`config.mk`:
```
export PLATFORM = ihp-sg13g2
export DESIGN_NAME = piece_position_ctrl
export DESIGN_NICKNAME = d
export VERILOG_FILES = /design/src/rtl/piece_position_ctrl.sv
export SDC_FILE = /design/constraint.sdc
export NUM_CORES = 1
export LEC_CHECK = 0
export ABC_AREA = 1
export BUFFER_PORTS_ARGS = -buffer_cell sg13g2_buf_2
export CORE_MARGIN = 35
export CORE_UTILIZATION = 30
export DETAILED_ROUTE_END_ITERATION = 10
export PLACE_DENSITY_LB_ADDON = 0.08
export SKIP_LAST_GASP = 1
export SYNTH_ARGS = -nofsm -noshare
export SYNTH_HDL_FRONTEND = slang
export SYNTH_SLANG_ARGS = --single-unit
```
`constraint.sdc`:
```
create_clock -name keyCLK -period 4.5 [get_ports keyCLK]
set_input_delay 0.675 -clock keyCLK [delete_from_list [all_inputs] [get_ports keyCLK]]
set_output_delay 0.675 -clock keyCLK [all_outputs]
set_load 0.005 [all_outputs]
```
`src/rtl/piece_position_ctrl.sv`:
```
// Key-driven X/Y origin controller: synchronised direction keys step a clamped
// position immediately on press, then auto-repeat on a shared tick after a delay.
module piece_position_ctrl #(
  parameter int WIDTH        = 10,
  parameter int X_INIT       = 192,
  parameter int Y_INIT       = 144,
  parameter int STEP         = 10,
  parameter int X_MIN        = 0,
  parameter int X_MAX        = 630,
  parameter int Y_MIN        = 0,
  parameter int Y_MAX        = 470,
  parameter int TICK_CYCLES  = 500000,
  parameter int REPEAT_DELAY = 6,
  parameter int REPEAT_RATE  = 2
) (
  input  logic             keyCLK,
  input  logic             resetN,
  input  logic [3:0]       key,
  input  logic             enable,
  output logic [WIDTH-1:0] startX,
  output logic [WIDTH-1:0] startY,
  output logic             moved,
  output logic [3:0]       atEdge
);

  typedef enum logic [1:0] {ST_IDLE, ST_DELAY, ST_REPEAT} state_t;
  typedef enum logic [1:0] {DIR_NONE, DIR_NEG, DIR_POS} dir_t;

  localparam int RC_MAX = (REPEAT_DELAY > REPEAT_RATE) ? REPEAT_DELAY : REPEAT_RATE;
  localparam int RC_W   = $clog2(RC_MAX + 1);
  localparam int TC_W   = $clog2(TICK_CYCLES);

  localparam logic [WIDTH:0]   C_STEP = (WIDTH+1)'(STEP);
  localparam logic [WIDTH:0]   X_LO   = (WIDTH+1)'(X_MIN);
  localparam logic [WIDTH:0]   X_HI   = (WIDTH+1)'(X_MAX);
  localparam logic [WIDTH:0]   Y_LO   = (WIDTH+1)'(Y_MIN);
  localparam logic [WIDTH:0]   Y_HI   = (WIDTH+1)'(Y_MAX);
  localparam logic [RC_W-1:0]  RC_DELAY_LAST = RC_W'(REPEAT_DELAY - 1);
  localparam logic [RC_W-1:0]  RC_RATE_LAST  = RC_W'(REPEAT_RATE - 1);
  localparam logic [TC_W-1:0]  TC_LAST       = TC_W'(TICK_CYCLES - 1);

  // Axis index 0 is X, 1 is Y throughout.
  logic [3:0]       r_key_meta, r_key_sync;
  logic [TC_W-1:0]  r_tick_cnt;
  logic             w_tick;
  state_t           r_state   [2];
  state_t           w_state_nxt [2];
  dir_t             r_dir     [2];
  dir_t             w_dir_nxt [2];
  dir_t             w_dir_in  [2];
  logic [RC_W-1:0]  r_rc      [2];
  logic [RC_W-1:0]  w_rc_nxt  [2];
  logic [WIDTH-1:0] r_pos     [2];
  logic [WIDTH-1:0] w_pos_nxt [2];
  logic             w_step    [2];
  logic             r_moved;
  logic [3:0]       r_edge;

  // Saturating step; the extra bit catches both overflow past MAX and borrow below 0.
  function automatic logic [WIDTH-1:0] step_pos(input logic [WIDTH-1:0] pos, input dir_t d,
                                                input logic [WIDTH:0] lo, input logic [WIDTH:0] hi);
    logic [WIDTH:0] ext, sum, diff;
    ext  = {1'b0, pos};
    sum  = ext + C_STEP;
    diff = ext - C_STEP;
    step_pos = pos;
    if (d == DIR_POS)      step_pos = (sum > hi) ? hi[WIDTH-1:0] : sum[WIDTH-1:0];
    else if (d == DIR_NEG) step_pos = (diff[WIDTH] || diff < lo) ? lo[WIDTH-1:0] : diff[WIDTH-1:0];
  endfunction

  assign w_tick = (r_tick_cnt == TC_LAST);

  // X keys: 10 = left (NEG), 01 = right (POS); Y keys: 10 = down (POS), 01 = up (NEG).
  always_comb begin
    // NOTE: every combinational output gets a default first so no path infers a latch.
    w_dir_in[0] = DIR_NONE;
    w_dir_in[1] = DIR_NONE;
    case (r_key_sync[3:2])
      2'b10:   w_dir_in[0] = DIR_NEG;
      2'b01:   w_dir_in[0] = DIR_POS;
      default: w_dir_in[0] = DIR_NONE;
    endcase
    case (r_key_sync[1:0])
      2'b10:   w_dir_in[1] = DIR_POS;
      2'b01:   w_dir_in[1] = DIR_NEG;
      default: w_dir_in[1] = DIR_NONE;
    endcase
  end

  always_comb begin
    for (int a = 0; a < 2; a++) begin
      w_state_nxt[a] = r_state[a];
      w_dir_nxt[a]   = r_dir[a];
      w_rc_nxt[a]    = r_rc[a];
      w_step[a]      = 1'b0;
      if (!enable || w_dir_in[a] == DIR_NONE) begin
        w_state_nxt[a] = ST_IDLE;
        w_dir_nxt[a]   = DIR_NONE;
        w_rc_nxt[a]    = '0;
      end else if (r_state[a] == ST_IDLE || w_dir_in[a] != r_dir[a]) begin
        // Fresh press or direct reversal wins over any tick in the same cycle.
        w_step[a]      = 1'b1;
        w_dir_nxt[a]   = w_dir_in[a];
        w_rc_nxt[a]    = '0;
        w_state_nxt[a] = ST_DELAY;
      end else if (w_tick) begin
        if ((r_state[a] == ST_DELAY  && r_rc[a] == RC_DELAY_LAST) ||
            (r_state[a] == ST_REPEAT && r_rc[a] == RC_RATE_LAST)) begin
          w_step[a]      = 1'b1;
          w_rc_nxt[a]    = '0;
          w_state_nxt[a] = ST_REPEAT;
        end else begin
          w_rc_nxt[a] = r_rc[a] + 1'b1;
        end
      end
      w_pos_nxt[a] = w_step[a] ? step_pos(r_pos[a], w_dir_nxt[a], (a == 0) ? X_LO : Y_LO,
                                          (a == 0) ? X_HI : Y_HI)
                               : r_pos[a];
    end
  end

  always_ff @(posedge keyCLK) begin
    // NOTE: state registers use non-blocking assignments so all flops update together.
    if (!resetN) begin
      r_key_meta <= '0;
      r_key_sync <= '0;
      r_tick_cnt <= '0;
      for (int a = 0; a < 2; a++) begin
        r_state[a] <= ST_IDLE;
        r_dir[a]   <= DIR_NONE;
        r_rc[a]    <= '0;
      end
      r_pos[0] <= WIDTH'(X_INIT);
      r_pos[1] <= WIDTH'(Y_INIT);
      r_moved  <= 1'b0;
      r_edge   <= {X_INIT == X_MAX, X_INIT == X_MIN, Y_INIT == Y_MAX, Y_INIT == Y_MIN};
    end else begin
      r_key_meta <= key;
      r_key_sync <= r_key_meta;
      r_tick_cnt <= w_tick ? '0 : r_tick_cnt + 1'b1;
      for (int a = 0; a < 2; a++) begin
        r_state[a] <= w_state_nxt[a];
        r_dir[a]   <= w_dir_nxt[a];
        r_rc[a]    <= w_rc_nxt[a];
        r_pos[a]   <= w_pos_nxt[a];
      end
      r_moved <= (w_pos_nxt[0] != r_pos[0]) || (w_pos_nxt[1] != r_pos[1]);
      r_edge  <= {w_pos_nxt[0] == X_HI[WIDTH-1:0], w_pos_nxt[0] == X_LO[WIDTH-1:0],
                  w_pos_nxt[1] == Y_HI[WIDTH-1:0], w_pos_nxt[1] == Y_LO[WIDTH-1:0]};
    end
  end

  assign startX = r_pos[0];
  assign startY = r_pos[1];
  assign moved  = r_moved;
  assign atEdge = r_edge;

endmodule

```
==> results of run 1 <==
-- area by class of cell --
class,instances,area share [%]
Sequential cell,66,35.4
Multi-Input combinational cell,453,41.8
Inverter,75,4.46
Clock inverter,14,0.833
Clock buffer,17,8.19
Tie cell,66,5.24
Timing Repair Buffer,44,4.11
-- report_power, final --
group	total, W	internal (W)	switching, W
Clock	0.000775	0.000541	0.000233
Combinational	0.0000770	0.0000263	0.0000506
Sequential	0.000813	0.000805	0.00000834
-- registers in the layout, summed over array words and instances (netlist names) --
name and count:
r_tick_cnt 19, moved 1, atEdge 4, r_dir 4, r_rc 6, r_state 4, r_pos 20, r_key_meta 4
r_key_sync 4
-- metal layers --
layer / vias up / share of wire (%) / global-route usage [%]
Metal4: 0 / 1.7 / 0.0495
Metal1: 2164 / - / -
Metal5: - / 0 / 0
Metal2: 1737 / 51 / 9.64
Metal3: 65 / 47 / 7.54
-- worst max-delay path, stage by stage (launching register included) --
cell,delay [ns]
dfrbpq_1,0.23
nand2_1,0.08
nor3_1,0.10
nand2b_1,0.08
nor2_1,0.08
nand3_1,0.19
nand2_1,0.10
nand2_1,0.17
buf_1,0.18
inv_1,0.11
buf_1,0.17
o21ai_1,0.12
nor2_1,0.09
nand3_1,0.08
nor2_1,0.07
nor2b_1,0.11
-- through the flow --
stage	instances	hold slack (ns)	power [W]	instance area [um2]
after floorplan	679	0.241	0.000873	8120
after global placement	704	0.245	0.000898	8320
after detailed placement	704	0.247	0.000897	8320
after CTS	735	0.255	0.00168	9140
after global routing	735	0.268	0.00172	9140
final	735	0.254	0.00166	9140
-- placed cells by master, fill, tap and decap left out, types with 3 or more instances in the layout --
master / count
a21oi_1: 28
and2_1: 5
buf_1: 13
buf_16: 16
buf_2: 31
dfrbpq_1: 66
inv_1: 89
nand2_1: 145
nand2_2: 7
nand2b_1: 15
nand3_1: 56
nand3b_1: 3
nand4_1: 4
nor2_1: 94
nor2_2: 7
nor2b_1: 11
nor2b_2: 4
nor3_1: 28
nor4_1: 3
o21ai_1: 27
tiehi: 66
xnor2_1: 12
-- logic make-up (layout without fill, tap and decap cells) --
family | Yosys count | in the layout
other | 1 | 66
DFF | 66 | 66
and+or+nand+nor | 384 | 384
buffers and inverters | 94 | 150
AOI/OAI and AO/OA | 56 | 56
xor gates and xnor gates | 13 | 13
-- worst min-delay path by stage --
stage                        startpoint                       end  slack (ns)  cells after the start
2_1_floorplan  r_key_meta[0]$_SDFF_PN0_  r_key_sync[0]$_SDFF_PN0_        0.24                      2
3_3_place_gp   r_key_meta[2]$_SDFF_PN0_  r_key_sync[2]$_SDFF_PN0_        0.25                      2
3_5_place_dp   r_key_meta[2]$_SDFF_PN0_  r_key_sync[2]$_SDFF_PN0_        0.25                      2
4_1_cts        r_key_meta[2]$_SDFF_PN0_  r_key_sync[2]$_SDFF_PN0_        0.25                      2
5_1_grt        r_key_meta[3]$_SDFF_PN0_  r_key_sync[3]$_SDFF_PN0_        0.27                      2
6_report       r_key_meta[2]$_SDFF_PN0_  r_key_sync[2]$_SDFF_PN0_        0.25                      2
==> impl_results.md, run 1 <==
- Status: finished with violations
- Failing checks: fanout limit
- Multi-input combinational cell area: 0.00382 mm2
- Pre-antenna DRT Iters: 4
- Overall Global Routing Usage: 4.26%
- Post-synth top area cell: dfrbpq_1
- Pre-CTS setup slack: 2.11 ns
- Buffers on Ports: 31
- Tap cells: 0
- CTS tree: done
- Gp weighted congestion: 0.484
- Die Height: 230 um
- Initial DRC Count: 151
- Reg2reg setup slack: 2.40 ns
- Total number of vias: 3966
- Xor and xnor area share after synthesis: 2.47%
- Fin Setup TNS: 0 ns
- Pwr/cell area: 182 mW/mm2
- Post-CTS setup buffer count: 0
- P_leak: 991 nW
- Sequential Area: 0.00323 mm2
- Cts hold-fix bufs: 0
- CTS max path bufs: 2
- DR vias/cell: 5.40
- Clock skew: 0.00550 ns
- Final slew viol count: 0
- Final core utilization: 37.0%
- Clk slew on worst S/H paths: 0.03 ns
- RSZ-0062 raised after global routing: no
- WL Metal4: 268 um
- Post-synthesis compound-gate area fraction: 6.67%
- Die width: 230 um
- Fraction of layout cells with a size suffix above 1: 9.12%
- Initial antenna violation count: 0
- Final hold violation count: 0
- Yosys cell types: 26
- Final setup fails: 0
- Crit path from: r_tick_cnt[13]$_SDFF_PP0_
- Initial Util: 31.0%
- RR Endpoint: atEdge[3]$_SDFF_PN0_
- Wire per inst: 21.9 um
- Worst-Skew Late Latency: 0.30 ns
- Antenna Violating Nets Remaining: 0
- Setup WS post-layout: 2.40 ns
- Fill cell total of the finished layout: 1689
- CP Capture Type: register
- Most common cell in the netlist: nand2_1
- Slew @ Worst Pin: 0.290 ns
- Clock tree sinks: 66
- Antenna cells: 0
- Simple-gate share of the synthesized area: 40.9%
- Period utilization: 46.7%
- Synth warn: 1
- Full die area: 0.0527 mm2
- FP Rows: 41
- Max frequency: 476 MHz
- Synth Instances: 614
- # resized after CTS: 0
- WL Metal3: 7580 um
- Fin nets: 730
- Final worst path period need: 2.10 ns
- R2r worst-path depth: 15
- DRC viols: 0
- DRT Wirelength: 16100 um
- HP Class: register to register
- Ys flop type: dfrbpq_1
- First-pass GRT wire length: 25500 um
- IO Count: 32
- Multiplexer share of the synthesized area: 0%
- Num CTS Buffers: 17
- Worst Setup EP: atEdge[3]$_SDFF_PN0_
- Arrival time at the worst endpoint: 2.27 ns
- Synth top cells by count: 145 x nand2_1, 94 x nor2_1, 75 x inv_1, 66 x dfrbpq_1, 56 x nand3_1
- Largest cells by area after synthesis: dfrbpq_1 42%, nand2_1 14%, nor2_1 8.9%, nand3_1 6.6%, inv_1 5.3%
- Grt ovf: 0
- Crit Path Class: register to register
- Reg2Reg Launch Point: r_tick_cnt[13]$_SDFF_PP0_
- Number of global-route vias before repair: 4094
- Main combinational cell family by area after synthesis: simple AND/OR/NAND/NOR gates
- Max-cap viol count: 0
- Max rail drop VDD: 0.00138 V
- Metal2 WL: 8290 um
- HPWL after DPL: 12800 um
- Max-slew headroom: 88.4%
- Largest net degree at the start of global routing: 17
- Seq/Total Area, Yosys: 42.3%
- Number of synthesized register bits: 66
- CP required: 4.67 ns
- Clk root buf: buf_8
- Max-fanout violation count: 1
- Crit start category: register
- Share of the synthesized area in the top cell type: 42.3%
- Syn Std Cell Area: 0.00765 mm2
- Max FO, Critical Path: 8
- H-tree depth: 4
- Placeable Area: 0.0247 mm2
- Area growth syn-to-layout: 19.6%
- Avg Inst Size Synth: 12.5 um2
Note: power is estimated with default switching activity, not from simulation.
==> inputs of run 2 (changes only) <==
- clock period: 4.5 -> 1.9 ns (I/O delays scaled with it)
==> run 2 against run 1 <==
- the run still ends with fanout limit unresolved
- flip-flop and latch count unchanged
- non-clock buffer count increased by 65
- sequential share of layout area decreased by 2.0 points
- cell area increased by 6.4%
- sequential power increased by 140%
- fmax increased by 17%
- wire length increased by 4.8%
- count of clock-buffer cells in the layout unchanged
- critical path type unchanged
- largest cell class unchanged
==> impl_results.md, run 2 (synthesis results as in run 1) <==
- CP required: 2.08 ns (was 4.67 ns)
- DRC viols: 0 (unchanged)
- Status: finished with violations (unchanged)
- Hold WS: 0.130 ns (was 0.254 ns)
- HPWL after DPL: 13500 um (was 12800 um)
- First-pass GRT wire length: 26300 um (was 25500 um)
- Reg2Reg Launch Point: r_tick_cnt[0]$_SDFF_PP0_ (was r_tick_cnt[13]$_SDFF_PP0_)
- Slew @ Worst Pin: 0.236 ns (was 0.290 ns)
- Area growth syn-to-layout: 27.2% (was 19.6%)
- Most frequent cells in the layout: 133 x nand2_1, 90 x nor2_1, 89 x inv_1, 72 x buf_1, 66 x tiehi (was 145 x nand2_1, 94 x nor2_1, 89 x inv_1, 66 x dfrbpq_1, 66 x tiehi)
- Placeable Area: 0.0247 mm2 (unchanged)
- Crit start category: register (unchanged)
- Gp weighted congestion: 0.485 (was 0.484)
- Die width: 230 um (unchanged)
- Most common cell after layout, fill and taps aside: nand2_1 (unchanged)
- CP Capture Type: register (unchanged)
- Crit Path Class: register to register (unchanged)
- Fraction of layout cells with a size suffix above 1: 12.3% (was 9.12%)
- FP Rows: 41 (unchanged)
- Worst Setup EP: r_tick_cnt[18]$_SDFF_PP0_ (was atEdge[3]$_SDFF_PN0_)
- P_sw: 0.000687 W (was 0.000292 W)
- Largest net degree at the start of global routing: 17 (unchanged)
- Final worst path period need: 1.79 ns (was 2.10 ns)
- Num CTS Buffers: 17 (unchanged)
- Clock tree sinks: 66 (unchanged)
- Max rail drop VDD: 0.00391 V (was 0.00138 V)
- Sequential power share: 48.6% (was 48.8%)
- RSZ-0062 raised after global routing: yes (was no)
- Most used cell, CP: nand2_2
- CTS max path bufs: 2 (unchanged)
- Final core utilization: 39.4% (was 37.0%)
- RR Endpoint: r_tick_cnt[18]$_SDFF_PP0_ (was atEdge[3]$_SDFF_PN0_)
- Failing checks: fanout limit (unchanged)
- P_leak: 964 nW (was 991 nW)
- CP peak stage delay: 0.19 ns (was 0.23 ns)
- Antenna cells: 0 (unchanged)
- Top Registers: r_pos x20, r_tick_cnt x19, r_rc x6 (unchanged)
- Top sig layer: Metal4 (unchanged)
- Die Height: 230 um (unchanged)
- Arrival time at the worst endpoint: 1.97 ns (was 2.27 ns)
- Buffers on Ports: 31 (unchanged)
- Antenna Violating Nets Remaining: 0 (unchanged)
- Clk slew on worst S/H paths: 0.03 ns (about the same)
- Top reg by flops: r_pos (unchanged)
- Worst path cell trace: nand2_2, nor2b_2, nand2_2, nor2b_2, nand2_2, nor2_2, nand2_2, nor2b_2, nand2_2, nor2_2, nand2_2, nor2b_2, nand3_1, nor3_2, and2_1, nor2_2, nor2_2 (was nand2_1, nor3_1, nand2b_1, nor2_1, nand3_1, nand2_1, nand2_1, buf_1, inv_1, buf_1, o21ai_1, nor2_1, nand3_1, nor2_1, nor2b_1)
- Max-slew headroom: 90.6% (was 88.4%)
- Max frequency: 560 MHz (was 476 MHz)
- Combinational share of power: 5.3% (was 4.6%)
- DRT Wirelength: 16900 um (was 16100 um)
- Initial Util: 31.0% (unchanged)
- Initial DRC Count: 123 (was 151)
- Final hold violation count: 0 (unchanged)
- Period utilization: 94.1% (was 46.7%)
- Initial antenna violation count: 0 (unchanged)
- Crit path from: r_tick_cnt[0]$_SDFF_PP0_ (was r_tick_cnt[13]$_SDFF_PP0_)
- Fin nets: 795 (was 730)
- IO Count: 32 (unchanged)
- Full die area: 0.0527 mm2 (unchanged)
- Fin Setup TNS: 0 ns (unchanged)
- Number of global-route vias before repair: 4157 (was 4094)
- Metal2 WL: 8980 um (was 8290 um)
- Final slew viol count: 0 (unchanged)
- Grt ovf: 0 (unchanged)
- Non-Filler Instances: 800 (was 735)
- Clock skew: 0.00662 ns (was 0.00550 ns)
- CP max stage cell: dfrbpq_2 (was dfrbpq_1)
- Switching part of the total: 17.4% (was 17.5%)
- CTS tree: done (unchanged)
- Placed cells: 744 (was 704)
- Total number of vias: 4130 (was 3966)
- Fill cell total of the finished layout: 1651 (was 1689)
- Reg2reg setup slack: 0.11 ns (was 2.40 ns)
- Max FFs per register: 20 (unchanged)
- WL Metal4: 319 um (was 268 um)
- Overall Global Routing Usage: 4.44% (was 4.26%)
- Max-fanout violation count: 1 (unchanged)
- Tap cells: 0 (unchanged)
- Max-cap viol count: 0 (unchanged)
- Pre-CTS setup slack: 0.00773 ns (was 2.11 ns)
- Pre-antenna DRT Iters: 4 (unchanged)
- Worst-Skew Late Latency: 0.30 ns (about the same)
- Setup WS post-layout: 0.113 ns (was 2.40 ns)
- P_int: 0.00326 W (was 0.00137 W)
- Clk root buf: buf_8 (unchanged)
- Multi-input combinational cell area: 0.00390 mm2 (was 0.00382 mm2)
- Sequential Area: 0.00324 mm2 (was 0.00323 mm2)
- WL Metal3: 7600 um (was 7580 um)
- HP Class: input pin to register (was register to register)
- Final setup fails: 0 (unchanged)
- H-tree depth: 4 (unchanged)
- Max FO, Critical Path: 4 (was 8)
- Wire per inst: 21.1 um (was 21.9 um)
- Clock network power share: 46.1% (was 46.5%)
- Pwr/cell area: 406 mW/mm2 (was 182 mW/mm2)
- DR vias/cell: 5.16 (was 5.40)
- R2r worst-path depth: 17 (was 15)
[run 2: critical path, delay by kind of cell (launching register included)]
family	cells	cell delay [ns]
AND/OR/NAND/NOR	17	1.50
flip-flops	1	0.19
[run 2: final cells by class]
type / instances / share of cell area [%]
Multi-Input combinational cell: 453 / 40.1
Sequential cell: 66 / 33.4
Timing Repair Buffer: 109 / 8.93
Clock buffer: 17 / 7.70
Tie cell: 66 / 4.92
Inverter: 75 / 4.20
Clock inverter: 14 / 0.783
[run 2: routing by layer]
layer	up-vias	track usage, %
Metal1	2287	-
Metal2	1781	10.6
Metal3	62	7.44
Metal4	0	0
Metal5	-	0
[run 2: timing repair]
action	4_1_cts	5_1_grt
setup buffers	0	25
pin swaps	0	18
hold buffers	0	0
endpoints found under the hold margin	0	0
resized for setup	1	27
setup endpoints to repair	2	7
[run 2: how the worst min path moves through the flow]
stage	cells past startpoint	start	slack, ns	endpoint
2_1_floorplan	2	r_key_meta[0]$_SDFF_PN0_	0.24	r_key_sync[0]$_SDFF_PN0_
3_3_place_gp	2	r_key_meta[3]$_SDFF_PN0_	0.25	r_key_sync[3]$_SDFF_PN0_
3_5_place_dp	2	r_key_meta[3]$_SDFF_PN0_	0.25	r_key_sync[3]$_SDFF_PN0_
4_1_cts	3	key[3]	0.11	r_key_meta[3]$_SDFF_PN0_
5_1_grt	3	key[3]	0.11	r_key_meta[3]$_SDFF_PN0_
6_report	3	key[3]	0.13	r_key_meta[3]$_SDFF_PN0_
[run 2: metrics by stage]
step | cell area, um2 | power [W]
finish | 9730 | 0.00395
global route | 9730 | 0.00410
CTS | 9440 | 0.00399
detailed placement | 8610 | 0.00214
global placement | 8610 | 0.00214
floorplan | 8120 | 0.00207
[run 2: power groups by stage]
stage | Clock, W | Combinational, W | Sequential (W)
finish | 0.00182 | 0.000209 | 0.00192
CTS | 0.00187 | 0.000203 | 0.00192
global placement | 0 | 0.000203 | 0.00194
detailed placement | 0 | 0.000202 | 0.00194
global route | 0.00194 | 0.000239 | 0.00192
floorplan | 0 | 0.000136 | 0.00193
==> inputs of run 3 (changes only) <==
==> constraint.sdc (replaced) <==
create_clock -name keyCLK -period 1.9 [get_ports keyCLK]
set_input_delay 0.095 -clock keyCLK [delete_from_list [all_inputs] [get_ports keyCLK]]
set_output_delay 0.095 -clock keyCLK [all_outputs]
set_load 0.005 [all_outputs]
==> run 3 against run 2 <==
- the run still ends with fanout limit unresolved
- combinational power up 6%
- first-iteration DRC count up 47%
- sequential share of layout area down 0.66 points
- sequential power about the same
- flip-flop and latch count unchanged
- clock power about the same
- cell area up 2.0%
==> impl_results.md, run 3 (synthesis results as in run 1) <==
- Non-Filler Instances: 814 (was 800)
- Placed cells: 746 (was 744)
- Top Registers: r_pos x20, r_tick_cnt x19, r_rc x6 (unchanged)
- IO Count: 32 (unchanged)
- CP required: 2.07 ns (was 2.08 ns)
- Area growth syn-to-layout: 29.7% (was 27.2%)
- Final slew viol count: 0 (unchanged)
- Sequential Area: 0.00324 mm2 (about the same)
- Most common cell after layout, fill and taps aside: nand2_1 (unchanged)
- Clk slew on worst S/H paths: 0.03 ns (about the same)
- H-tree depth: 4 (unchanged)
- DR vias/cell: 5.15 (was 5.16)
- Clk root buf: buf_8 (unchanged)
- Switching part of the total: 17.6% (was 17.4%)
- Arrival time at the worst endpoint: 1.95 ns (was 1.97 ns)
- HP Class: input pin to register (unchanged)
- Placeable Area: 0.0247 mm2 (unchanged)
- Tap cells: 0 (unchanged)
- DRC viols: 0 (unchanged)
- Most frequent cells in the layout: 131 x nand2_1, 90 x nor2_1, 88 x inv_1, 81 x buf_1, 66 x tiehi (was 133 x nand2_1, 90 x nor2_1, 89 x inv_1, 72 x buf_1, 66 x tiehi)
- Max FFs per register: 20 (unchanged)
- Gp weighted congestion: 0.484 (was 0.485)
- Initial Util: 31.0% (unchanged)
- Overall Global Routing Usage: 4.49% (was 4.44%)
- Cell area after layout: 0.00992 mm2 (was 0.00973 mm2)
- FP Rows: 41 (unchanged)
- Num CTS Buffers: 17 (unchanged)
- Worst-Skew Late Latency: 0.30 ns (about the same)
- Pre-antenna DRT Iters: 4 (unchanged)
- P_sw: 0.000700 W (was 0.000687 W)
- Max frequency: 562 MHz (was 560 MHz)
- Final worst path period need: 1.78 ns (was 1.79 ns)
- Wire per inst: 21.5 um (was 21.1 um)
- Crit start category: register (unchanged)
- Hold WS: 0.126 ns (was 0.130 ns)
- DRT Wirelength: 17500 um (was 16900 um)
- Crit Path Class: register to register (unchanged)
- P_leak: 949 nW (was 964 nW)
- Pre-CTS setup slack: 0.0407 ns (was 0.00773 ns)
- First-pass GRT wire length: 26700 um (was 26300 um)
- Buffers on Ports: 31 (unchanged)
- Initial antenna violation count: 0 (unchanged)
- Die Height: 230 um (unchanged)
- P_int: 0.00327 W (was 0.00326 W)
- Total number of vias: 4190 (was 4130)
- Slew @ Worst Pin: 0.249 ns (was 0.236 ns)
- Max-fanout violation count: 1 (unchanged)
- Antenna Violating Nets Remaining: 0 (unchanged)
- HPWL after DPL: 13600 um (was 13500 um)
- Final setup fails: 0 (unchanged)
- Combinational share of power: 5.6% (was 5.3%)
- Multi-input combinational cell area: 0.00392 mm2 (was 0.00390 mm2)
- Full die area: 0.0527 mm2 (unchanged)
- Final Power: 0.00397 W (was 0.00395 W)
- Antenna cells: 0 (unchanged)
- Grt ovf: 0 (unchanged)
- Number of global-route vias before repair: 4228 (was 4157)
- Clock network power share: 46.1% (about the same)
- CP Capture Type: register (unchanged)
- Fill cell total of the finished layout: 1661 (was 1651)
- Largest net degree at the start of global routing: 17 (unchanged)
- Period utilization: 93.7% (was 94.1%)
- Sequential power share: 48.3% (was 48.6%)
- Pwr/cell area: 401 mW/mm2 (was 406 mW/mm2)
- CTS tree: done (unchanged)
- Max-slew headroom: 90.1% (was 90.6%)
- Clock skew: 0.00665 ns (was 0.00662 ns)
- Final hold violation count: 0 (unchanged)
- Clock tree sinks: 66 (unchanged)
- Max rail drop VDD: 0.00591 V (was 0.00391 V)
- Setup WS post-layout: 0.119 ns (was 0.113 ns)
- Placed cell area: 0.00863 mm2 (was 0.00861 mm2)
- Failing checks: fanout limit (unchanged)
- CTS max path bufs: 2 (unchanged)
- Die width: 230 um (unchanged)
- Fin nets: 809 (was 795)
- Max FO, Critical Path: 5 (was 4)
- Fraction of layout cells with a size suffix above 1: 12.7% (was 12.3%)
- Max-cap viol count: 0 (unchanged)
- Top reg by flops: r_pos (unchanged)
- Initial DRC Count: 181 (was 123)
- Status: finished with violations (unchanged)
## run 3: area by class of cell
type,instances,area share (%)
multi-input cells,453,39.5
flip-flops and latches,66,32.7
repair buffers,123,10.6
clock buffers,17,7.55
tie cells,66,4.83
inverters,75,4.13
clock inverters,14,0.768
## run 3: through the flow
stage / utilization (%) / TNS [ns]
final: 40.2 / 0
after detailed placement: 34.9 / 0
after global routing: 40.2 / -0.110
after CTS: 38.6 / 0
after floorplan: - / 0
after global placement: 34.9 / -0.0137
## run 3: power by group through the flow
stage / logic [W] / clock network, W / registers (W)
floorplan: 0.000136 / 0 / 0.00193
global placement: 0.000205 / 0 / 0.00194
detailed placement: 0.000204 / 0 / 0.00194
CTS: 0.000210 / 0.00188 / 0.00192
global route: 0.000255 / 0.00196 / 0.00192
finish: 0.000222 / 0.00183 / 0.00192
## run 3: worst paths after layout
kind                                                from                  endpoint  slack, ns  cells after the start
worst max register to register    r_pos[0][1]$_SDFF_PN0_      atEdge[2]$_SDFF_PN0_       0.12                     15
worst max-delay path              r_pos[0][1]$_SDFF_PN0_      atEdge[2]$_SDFF_PN0_       0.12                     15
worst min-delay path                              resetN  r_key_sync[3]$_SDFF_PN0_       0.13                      4
worst min register to register  r_key_meta[3]$_SDFF_PN0_  r_key_sync[3]$_SDFF_PN0_       0.25                      2
## run 3: per-layer routing
| metal | wire length, um | share of wire, % | GRT usage, % | up-vias |
|---|---|---|---|---|
| Metal5 | 0 | 0 | 0 | - |
| Metal4 | 211 | 1.2 | 0.0330 | 0 |
| Metal3 | 7810 | 45 | 7.59 | 45 |
| Metal2 | 9470 | 54 | 10.6 | 1827 |
| Metal1 | - | - | - | 2318 |
## run 3: what timing repair did
| action | 4_1_cts | 5_1_grt |
|---|---|---|
| endpoints found under the hold margin | 4 | 0 |
| setup endpoints to repair | 0 | 7 |
| hold buffers | 4 | 0 |
| gates resized for setup | 0 | 38 |
| setup buffers | 0 | 33 |
## run 3: worst max-delay path, stage by stage, from the launching register on
cell and delay [ns]:
dfrbpq_2 0.21, nand2_2 0.07, nand2_2 0.05, nand3_1 0.19, xnor2_1 0.15, buf_1 0.10, buf_1 0.08, buf_1 0.07
buf_1 0.06, nand2b_1 0.06, nand2b_1 0.11, nand2_1 0.05, nand2_1 0.07, o21ai_1 0.08, nand4_1 0.19, nor2_1 0.09
